===== src/rtl/data_cache_if.sv =====
// Load/store port and backing-memory handshake for data_cache.
// slave is the cache's view; master is the datapath/memory side.
interface data_cache_if #(
    parameter int NBITS = 8
) ();
    logic             MemRead;
    logic             MemWrite;
    logic [NBITS-1:0] Address;
    logic [NBITS-1:0] WriteData;
    logic             flush;
    logic [NBITS-1:0] ReadData;
    logic             busy;
    logic             mem_req;
    logic             mem_we;
    logic [NBITS-1:0] mem_addr;
    logic [NBITS-1:0] mem_wdata;
    logic             mem_ack;
    logic [NBITS-1:0] mem_rdata;

    modport slave (
        input  MemRead, MemWrite, Address, WriteData, flush,
        input  mem_ack, mem_rdata,
        output ReadData, busy,
        output mem_req, mem_we, mem_addr, mem_wdata
    );

    modport master (
        output MemRead, MemWrite, Address, WriteData, flush,
        output mem_ack, mem_rdata,
        input  ReadData, busy,
        input  mem_req, mem_we, mem_addr, mem_wdata
    );
endinterface


===== src/rtl/data_cache.sv =====
// Direct-mapped write-through, no-write-allocate data cache.
// Stalls the controller via busy while a fill or store is in flight.
module data_cache #(
    parameter int NBITS  = 8,
    parameter int NLINES = 8
) (
    input  logic        clock,
    input  logic        reset,
    data_cache_if.slave bus,
    output logic [7:0]  hits,
    output logic [7:0]  misses
);
    localparam int IDX = $clog2(NLINES);
    localparam int TAG = NBITS - IDX;

    typedef enum logic [1:0] {IDLE, FILL, WRITE} state_t;

    state_t state_q, state_d;

    logic [NLINES-1:0] valid_q;
    logic [TAG-1:0]    tag_q  [NLINES];
    logic [NBITS-1:0]  data_q [NLINES];
    logic [NBITS-1:0]  rd_q;
    logic              flush_pend;

    logic [IDX-1:0] idx;
    logic [TAG-1:0] tag;
    logic [IDX-1:0] m_idx;
    logic           hit;
    logic           rd_req;
    logic           wr_req;
    logic           read_hit;
    logic           done;

    assign idx      = bus.Address[IDX-1:0];
    assign tag      = bus.Address[NBITS-1:IDX];
    assign m_idx    = bus.mem_addr[IDX-1:0];
    assign hit      = valid_q[idx] && (tag_q[idx] == tag);
    assign rd_req   = bus.MemRead && !bus.MemWrite;
    assign wr_req   = bus.MemWrite;
    // a same-cycle flush wins over the lookup
    assign read_hit = rd_req && hit && !bus.flush;
    assign done     = (state_q != IDLE) && bus.mem_ack;

    always_ff @(posedge clock or posedge reset) begin
        if (reset) state_q <= IDLE;
        else       state_q <= state_d;
    end

    always_comb begin
        state_d = state_q;
        unique case (state_q)
            IDLE: begin
                if (wr_req)                 state_d = WRITE;
                else if (rd_req && !read_hit) state_d = FILL;
            end
            FILL, WRITE: if (bus.mem_ack) state_d = IDLE;
            default: state_d = IDLE;
        endcase
    end

    always_comb begin
        bus.busy     = 1'b0;
        bus.ReadData = rd_q;
        unique case (state_q)
            IDLE: begin
                if (wr_req) bus.busy = 1'b1;
                else if (rd_req) begin
                    if (read_hit) bus.ReadData = data_q[idx];
                    else          bus.busy     = 1'b1;
                end
            end
            FILL: begin
                bus.busy = !bus.mem_ack;
                if (bus.mem_ack) bus.ReadData = bus.mem_rdata;
            end
            WRITE: bus.busy = !bus.mem_ack;
            default: bus.busy = 1'b0;
        endcase
    end

    always_ff @(posedge clock or posedge reset) begin
        if (reset) begin
            valid_q       <= '0;
            rd_q          <= '0;
            flush_pend    <= 1'b0;
            bus.mem_req   <= 1'b0;
            bus.mem_we    <= 1'b0;
            bus.mem_addr  <= '0;
            bus.mem_wdata <= '0;
            hits          <= '0;
            misses        <= '0;
        end else if (state_q == IDLE) begin
            if (bus.flush) valid_q <= '0;
            if (wr_req) begin
                bus.mem_req   <= 1'b1;
                bus.mem_we    <= 1'b1;
                bus.mem_addr  <= bus.Address;
                bus.mem_wdata <= bus.WriteData;
            end else if (rd_req) begin
                if (read_hit) begin
                    rd_q <= data_q[idx];
                    if (hits != 8'hFF) hits <= hits + 8'd1;
                end else begin
                    bus.mem_req  <= 1'b1;
                    bus.mem_we   <= 1'b0;
                    bus.mem_addr <= bus.Address;
                    if (misses != 8'hFF) misses <= misses + 8'd1;
                end
            end
        end else if (done) begin
            bus.mem_req <= 1'b0;
            if (state_q == FILL) begin
                valid_q[m_idx] <= 1'b1;
                rd_q           <= bus.mem_rdata;
            end
            // deferred flush lands after the fill, leaving that line invalid
            if (flush_pend || bus.flush) valid_q <= '0;
            flush_pend <= 1'b0;
        end else if (bus.flush) begin
            flush_pend <= 1'b1;
        end
    end

    always_ff @(posedge clock) begin
        if (state_q == IDLE && wr_req && hit) begin
            data_q[idx] <= bus.WriteData;
        end else if (state_q == FILL && bus.mem_ack) begin
            tag_q[m_idx]  <= bus.mem_addr[NBITS-1:IDX];
            data_q[m_idx] <= bus.mem_rdata;
        end
    end
endmodule


===== src/flat_wrapper.sv =====
// flat-port wrapper written by rule: the top's interface ports become plain ports
module data_cache_flat 
#(
    parameter int NBITS  = 8,
    parameter int NLINES = 8
)
  (clock, reset, hits, misses, bus_MemRead, bus_MemWrite, bus_Address, bus_WriteData, bus_flush, bus_mem_ack, bus_mem_rdata, bus_ReadData, bus_busy, bus_mem_req, bus_mem_we, bus_mem_addr, bus_mem_wdata);
  data_cache_if #(.NBITS(NBITS)) bus_i ();
  input  logic clock;
  input  logic reset;
  output logic [7:0] hits;
  output logic [7:0] misses;
  input wire logic [$bits(bus_i.MemRead)-1:0] bus_MemRead;
  input wire logic [$bits(bus_i.MemWrite)-1:0] bus_MemWrite;
  input wire logic [$bits(bus_i.Address)-1:0] bus_Address;
  input wire logic [$bits(bus_i.WriteData)-1:0] bus_WriteData;
  input wire logic [$bits(bus_i.flush)-1:0] bus_flush;
  input wire logic [$bits(bus_i.mem_ack)-1:0] bus_mem_ack;
  input wire logic [$bits(bus_i.mem_rdata)-1:0] bus_mem_rdata;
  output wire logic [$bits(bus_i.ReadData)-1:0] bus_ReadData;
  output wire logic [$bits(bus_i.busy)-1:0] bus_busy;
  output wire logic [$bits(bus_i.mem_req)-1:0] bus_mem_req;
  output wire logic [$bits(bus_i.mem_we)-1:0] bus_mem_we;
  output wire logic [$bits(bus_i.mem_addr)-1:0] bus_mem_addr;
  output wire logic [$bits(bus_i.mem_wdata)-1:0] bus_mem_wdata;
  assign bus_i.MemRead = bus_MemRead;
  assign bus_i.MemWrite = bus_MemWrite;
  assign bus_i.Address = bus_Address;
  assign bus_i.WriteData = bus_WriteData;
  assign bus_i.flush = bus_flush;
  assign bus_i.mem_ack = bus_mem_ack;
  assign bus_i.mem_rdata = bus_mem_rdata;
  assign bus_ReadData = bus_i.ReadData;
  assign bus_busy = bus_i.busy;
  assign bus_mem_req = bus_i.mem_req;
  assign bus_mem_we = bus_i.mem_we;
  assign bus_mem_addr = bus_i.mem_addr;
  assign bus_mem_wdata = bus_i.mem_wdata;
  data_cache #(.NBITS(NBITS), .NLINES(NLINES)) u_core (.clock(clock), .reset(reset), .bus(bus_i), .hits(hits), .misses(misses));
endmodule

===== config.mk =====
export PLATFORM = asap7
export DESIGN_NAME = data_cache_flat
export DESIGN_NICKNAME = d
export VERILOG_FILES = /design/src/rtl/data_cache_if.sv /design/src/rtl/data_cache.sv /design/src/flat_wrapper.sv
export SDC_FILE = /design/constraint.sdc
export NUM_CORES = 1
export LEC_CHECK = 0
export BUFFER_PORTS_ARGS = -buffer_cell BUFx3_ASAP7_75t_R
export CORE_ASPECT_RATIO = 1.75
export CORE_MARGIN = 1.5
export CORE_UTILIZATION = 25
export CORNER = WC
export DETAILED_ROUTE_END_ITERATION = 6
export MAX_ROUTING_LAYER = M5
export PLACE_DENSITY = 0.4
export SLEW_MARGIN = 15
export SYNTH_ARGS = -nofsm -noshare
export SYNTH_HDL_FRONTEND = slang
export SYNTH_SLANG_ARGS = --single-unit

===== constraint.sdc =====
# times in ps, capacitances in fF
create_clock -name clock -period 1790 [get_ports clock]
set_input_delay 358 -clock clock [delete_from_list [all_inputs] [get_ports clock]]
set_output_delay 358 -clock clock [all_outputs]
set_load 2 [all_outputs]

==> impl_metrics.env, run 1 <==
export IMPL_clk_latency_ps=119
export IMPL_max_freq_mhz=706
export IMPL_hold_start="u_core.data_q[1][2]$_DFFE_PP_"
export IMPL_grt_pass1_vias=7722
export IMPL_synth_warnings=1
export IMPL_syn_mean_instance_area_um2=0.139
export IMPL_grt_overflow=0
export IMPL_numCtsBuffers=17
export IMPL_core_area_um2=491
export IMPL_synth_cell_type_count=45
export IMPL_first_pass_iters=3
export IMPL_drt_vias_per_instance=6.80
export IMPL_synth_seq_cells=157
export IMPL_die_area_um2=646
export IMPL_grtUsagem3_pct=15.7
export IMPL_grt_util_m4_pct=1.15
export IMPL_antenna_cells=0
export IMPL_powerDensity_nw_per_um2=2820
export IMPL_grt_max_degree=49
export IMPL_critPathMaxFanout=19
export IMPL_die_height_um=32.5
export IMPL_first_iter_violations=155
export IMPL_syn_area_um2=124
export IMPL_ant_nets=0
export IMPL_cp_end_kind="primary output"
export IMPL_htree_num_levels=4
export IMPL_drive_above_1_share_pct=36.9
export IMPL_grt_use_m2_pct=12.3
export IMPL_setup_tns_ps=0
export IMPL_m3_length_um=2020
export IMPL_leakage_nw=1630
export IMPL_synth_async_reset_ratio_pct=33.8
export IMPL_finalWirelength_um=3480
export IMPL_worst_setup_path_type="in -> out"
export IMPL_synth_common_cells="NAND2x1, OA21x2, DFFHQNx1"
export IMPL_critPathRequiredTime_ps=1432
export IMPL_status="finished clean"
export IMPL_vias=8327
export IMPL_synth_area_leaders="DFFHQNx1, DFFASRHQNx1, OA21x2"
export IMPL_layout_nets=1026
export IMPL_arrival_ps=1059
export IMPL_drc=0
export IMPL_dpl_cell_count=1193
export IMPL_rr_startpoint="u_core.state_q[0]$_DFFE_PP0P_"
export IMPL_post_route_period_util_pct=79.2
export IMPL_synth_ff_type="DFFHQNx1"
export IMPL_dpl_hpwl_um=2630
export IMPL_hold_buffers=0
export IMPL_clockBufferDepth=2
export IMPL_rsz0062_at_grt="no"
export IMPL_wl_m2_um=1220
export IMPL_route_m4_wl_um=99
export IMPL_initial_core_util_pct=25.3
export IMPL_numClockSinks=157
export IMPL_die_x_um=19.9
export IMPL_finalMaxSlewViolations=0
export IMPL_yosysTopAreaCellShare_pct=24.4
export IMPL_cts_root_buf="BUFx8"
export IMPL_post_cts_setup_buffers=0
export IMPL_port_buffers=72
export IMPL_clock_skew_final_ps=13.2
export IMPL_place_gp_congestion=0.598
export IMPL_drv_cap=0
export IMPL_syn_inst=898
export IMPL_yosysSeqAreaShare_pct=40.5
export IMPL_start_kind="input pin"
export IMPL_syn2layout_area_growth_pct=14.3
export IMPL_clk_pin_slew_worst_paths_ps=19
export IMPL_slew_headroom_pct=20.9
export IMPL_tightest_slew_ps=253
export IMPL_hold_viol=0
export IMPL_layout_cells_non_filler=1225
export IMPL_vdd_drop_max_mv=0.859
export IMPL_ios=73
export IMPL_synth_most_common_cell="NAND2x1"
export IMPL_rows=108
export IMPL_wl_per_cell_um=2.84
export IMPL_cts_resized=0
export IMPL_startpoint="bus_Address[2]"
export IMPL_yosys_area_top_type="DFFHQNx1"
export IMPL_finalSetupViolCount=0
export IMPL_fin_crit_ps=1417
export IMPL_grt_pass1_wl_um=5010
export IMPL_grt_busiest_layer="M3"
export IMPL_grt_usage_pct=8.59
export IMPL_min_path_type="reg -> reg"
export IMPL_cts_tree="built"
## layout by cell type, fill, tap and decap left out, types with 5 or more instances in the layout
| cell type | netlist | layout |
|---|---|---|
| NAND2x1 | 127 | 127 |
| TIEHIx1 | 1 | 53 |
| AO33x2 | 7 | 7 |
| OR2x2 | 11 | 11 |
| BUFx2 | 23 | 6 |
| AND2x2 | 24 | 24 |
| OA21x2 | 125 | 125 |
| BUFx16f | 0 | 16 |
| AO21x1 | 22 | 22 |
| AND3x1 | 22 | 22 |
| AOI21x1 | 81 | 81 |
| INVx1 | 96 | 95 |
| OA211x2 | 42 | 42 |
| NOR2x1 | 10 | 10 |
| OR3x1 | 36 | 36 |
| OR4x1 | 5 | 5 |
| AO22x1 | 8 | 8 |
| AO22x2 | 16 | 16 |
| XNOR2x2 | 10 | 10 |
| DFFASRHQNx1 | 53 | 53 |
| DFFHQNx1 | 104 | 104 |
| BUFx24 | 0 | 5 |
| OAI21x1 | 8 | 8 |
| AND5x2 | 9 | 9 |
| NOR2x2 | 7 | 7 |
| BUFx3 | 4 | 72 |
## final timing paths
check | slack, ps | endpoint | cells after the start
min | 78 | u_core.data_q[1][2]$_DFFE_PP_ | 1
min reg2reg | 78 | u_core.data_q[1][2]$_DFFE_PP_ | 1
max reg2reg | 1127 | u_core.data_q[2][4]$_DFFE_PP_ | 7
max | 373 | bus_ReadData[2] | 10
min in group asynchronous | 266 | u_core.rd_q[1]$_DFFE_PP0P_ | 2
max in group asynchronous | 1334 | u_core.bus.mem_addr[4]$_DFFE_PP0P_ | 3
## metrics by stage
| stage | setup slack [ps] | hold slack, ps | utilization (%) | total power (W) | area (um2) |
|---|---|---|---|---|---|
| 2_1_floorplan | 631 | 75.5 | - | 0.000258 | 127 |
| 3_3_place_gp | 394 | 77.3 | 27.2 | 0.000289 | 134 |
| 3_5_place_dp | 382 | 77.8 | 27.2 | 0.000289 | 134 |
| 4_1_cts | 379 | 78.9 | 29.0 | 0.000406 | 142 |
| 5_1_grt | 346 | 80.7 | 29.0 | 0.000416 | 142 |
| 6_report | 373 | 78.0 | 29.0 | 0.000401 | 142 |
## cell families after synthesis
family                 synth area share [%]
AO/OA/AOI/OAI                          28.4
other                                0.0351
XOR/XNOR                               1.56
AND/OR/NAND/NOR                        21.0
buffers and inverters                  8.50
flip-flops                             40.5
## report_power, final
part           switching [W]  internal (W)  total, W
combinational      0.0000628     0.0000627  0.000126
sequential         0.0000236      0.000134  0.000158
clock              0.0000367     0.0000801  0.000117
total               0.000123      0.000277  0.000401
## worst max-delay path, cell delays in order
cell	delay [ps]
BUFx3	49
INVx1	84
OA211x2	89
OR3x1	55
NAND3x1	37
AND5x2	102
AND4x2	100
OAI21x1	77
AO22x2	61
BUFx3	31
## routing by layer
layer  vias up  share of wire (%)
M1        3220                  -
M2        4796                 35
M3         239                 58
M4          72                2.8
M5           0                4.0
M6           0                  0
M7           -                  0
## sequential cells by signal (all words and copies together), names as in the netlist
signal                cells
u_core.data_q            64
u_core.tag_q             40
u_core.bus.mem_addr       8
u_core.bus.mem_wdata      8
u_core.hits               8
u_core.misses             8
u_core.rd_q               8
u_core.valid_q            8
u_core.state_q            2
u_core.bus.mem_req        1
u_core.bus.mem_we         1
u_core.flush_pend         1
## area by class of cell
| class | instances | area [um2] |
|---|---|---|
| Multi-Input combinational cell | 592 | 63.4 |
| Clock inverter | 3 | 0.248 |
| Tap cell | 216 | 6.30 |
| Tie cell | 53 | 2.32 |
| Inverter | 98 | 4.48 |
| Fill cell | 2284 | 349 |
| Clock buffer | 29 | 8.46 |
| Timing Repair Buffer | 77 | 6.66 |
| Sequential cell | 157 | 50.4 |
No activity file was read; power rests on OpenSTA's default activity.
==> inputs of run 2 (changes only) <==
- ABC_AREA: unset -> 1
- PLACE_DENSITY: 0.4 -> 0.41
- clock period: 1790 -> 1190 ps (I/O delays scaled with it)
==> impl_metrics.env, run 2 <==
export IMPL_status="finished clean"
export IMPL_post_cts_setup_buffers=0
export IMPL_cp_slowest_cell="NAND3x2"
export IMPL_cp_slowest_stage_delay_ps=87
export IMPL_synth_warnings=1
export IMPL_port_buffers=72
export IMPL_largest_reg_flops=64
export IMPL_rows=117
export IMPL_die_x_um=21.2
export IMPL_layout_nets=1206
export IMPL_arrival_ps=826
export IMPL_syn_inst=1097
export IMPL_syn_mean_instance_area_um2=0.132
export IMPL_cts_root_buf="BUFx8"
export IMPL_vdd_drop_max_mv=1.22
export IMPL_drive_above_1_share_pct=23.2
export IMPL_grt_max_degree=53
export IMPL_clockBufferDepth=2
export IMPL_cp_end_kind="primary output"
export IMPL_yosysSeqAreaShare_pct=34.9
export IMPL_vias=9206
export IMPL_largest_register="u_core.data_q"
export IMPL_setup_tns_ps=0
export IMPL_worst_setup_path_type="in -> out"
export IMPL_syn_area_um2=145
export IMPL_worst_path_most_repeated_cell="OAI21x1"
export IMPL_tightest_slew_ps=258
export IMPL_hold_buffers=0
export IMPL_syn2layout_area_growth_pct=11.2
export IMPL_synth_common_cells="INVx1, OAI21x1, AO21x1"
export IMPL_first_iter_violations=157
export IMPL_finalSetupViolCount=0
export IMPL_finalMaxSlewViolations=0
export IMPL_drt_vias_per_instance=6.47
export IMPL_r2r_slack_ps=448
export IMPL_crit_path_cell_trace="BUFx4, BUFx6f, NOR2x1, OAI21x1, AOI21x1, OAI21x1, NAND2x1, NAND2x1, NOR2x2, NAND3x2, AOI211x1, OAI21x1, BUFx3"
export IMPL_post_route_period_util_pct=89.4
export IMPL_initial_core_util_pct=25.2
export IMPL_grt_pass1_vias=8557
export IMPL_first_pass_iters=4
export IMPL_largest_registers="u_core.data_q: 64 flops, u_core.tag_q: 40 flops"
export IMPL_wl_m2_um=1360
export IMPL_path_buf_inv=3
export IMPL_fin_crit_ps=1064
export IMPL_critPathRequiredTime_ps=952
export IMPL_numCtsBuffers=17
export IMPL_synth_ff_type="DFFHQNx1"
export IMPL_leakage_nw=1700
export IMPL_drv_cap=0
export IMPL_final_common_cell="INVx1"
export IMPL_clock_skew_final_ps=12.1
export IMPL_dpl_hpwl_um=2550
export IMPL_powerDensity_nw_per_um2=3910
export IMPL_final_cell_mix="INVx1, OAI21x1, AO21x1"
export IMPL_grt_overflow=0
export IMPL_dpl_cell_count=1391
export IMPL_die_height_um=34.8
export IMPL_cts_resized=0
export IMPL_rsz0062_at_grt="no"
export IMPL_cpLargestDelayFamily="simple AND/OR/NAND/NOR gates"
export IMPL_numClockSinks=157
export IMPL_start_kind="input pin"
export IMPL_yosys_area_top_type="DFFHQNx1"
export IMPL_layout_cells_non_filler=1423
export IMPL_antenna_cells=0
export IMPL_synth_area_leaders="DFFHQNx1, DFFASRHQNx1, OAI21x1"
export IMPL_die_area_um2=737
export IMPL_grt_pass1_wl_um=5320
export IMPL_min_path_type="reg -> reg"
export IMPL_m3_length_um=1980
export IMPL_route_m4_wl_um=133
export IMPL_clk_pin_slew_worst_paths_ps=20
export IMPL_ant_nets=0
export IMPL_highest_layer="M5"
export IMPL_fill_cells=2632
export IMPL_wl_per_cell_um=2.51
export IMPL_synth_cell_type_count=33
export IMPL_htree_num_levels=4
export IMPL_ios=73
export IMPL_slew_headroom_pct=19.2
export IMPL_hold_viol=0
export IMPL_critPathMaxFanout=34
export IMPL_p_total_w=0.000629
export IMPL_max_freq_mhz=940
export IMPL_cts_tree="built"
export IMPL_grt_usage_pct=7.73
export IMPL_synth_most_common_cell="INVx1"
export IMPL_yosysTopAreaCellShare_pct=21.0
export IMPL_place_gp_congestion=0.559
export IMPL_clk_latency_ps=119
export IMPL_finalWirelength_um=3580
export IMPL_drc=0
export IMPL_synth_seq_cells=157
export IMPL_core_area_um2=573
export IMPL_synth_async_reset_ratio_pct=33.8
==> run 2: cell types whose count changed after synthesis, moves of 22 or more <==
cell	delta
OAI21x1	+129
OA211x2	-42
AO21x1	+93
NAND2x1	-42
INVx1	+58
NAND3x1	+63
OR3x1	-22
OA21x2	-86
NOR2x1	+52
AOI21x1	-52
NAND2x2	+60
==> run 2: final timing paths <==
check	startpoint	endpoint	cells after the start
min reg2reg	u_core.misses[3]$_DFFE_PP0P_	u_core.misses[3]$_DFFE_PP0P_	1
max in group asynchronous	reset	u_core.rd_q[7]$_DFFE_PP0P_	4
min	u_core.misses[3]$_DFFE_PP0P_	u_core.misses[3]$_DFFE_PP0P_	1
max	bus_Address[0]	bus_ReadData[5]	13
max reg2reg	u_core.state_q[0]$_DFFE_PP0P_	u_core.data_q[2][2]$_DFFE_PP_	9
min in group asynchronous	reset	u_core.misses[6]$_DFFE_PP0P_	2
==> run 2: area by class of cell <==
class,instances,area (um2),area share [%]
multi-input cells,697,77.8,48.4
flip-flops and latches,157,50.4,31.3
repair buffers,86,7.84,4.88
inverters,164,7.54,4.69
clock buffers,24,7.33,4.56
well taps,234,6.82,4.24
tie cells,53,2.32,1.44
clock inverters,8,0.758,0.471
==> run 2: where the power goes <==
group / internal (W) / switching, W
combinational: 0.000102 / 0.000132
clock: 0.000107 / 0.0000577
sequential: 0.000200 / 0.0000286
==> run 2: metal layers <==
layer,vias to the layer above,global-route usage (%)
M5,0,1.87
M2,5270,12.1
M4,63,1.17
M6,0,-
M7,-,-
M1,3627,-
M3,246,13.4
==> run 2: cell families after synthesis <==
kind of cell           after synthesis  synth area share [%]
AO/OA/AOI/OAI                      335                  24.9
buffers and inverters              242                  11.3
AND/OR/NAND/NOR                    349                  27.5
flip-flops                         157                  34.9
other                                1                0.0302
XOR/XNOR                            13                  1.44
==> run 2: stage by stage <==
step | hold slack, ps | area, um2 | util, % | setup slack (ps)
after global routing | 84.7 | 161 | 28.1 | 88.8
after global placement | 81.8 | 152 | 26.6 | 131
final | 81.6 | 161 | 28.1 | 126
after CTS | 82.9 | 161 | 28.1 | 125
after detailed placement | 83.0 | 153 | 26.7 | 127
after floorplan | 79.2 | 147 | - | 307
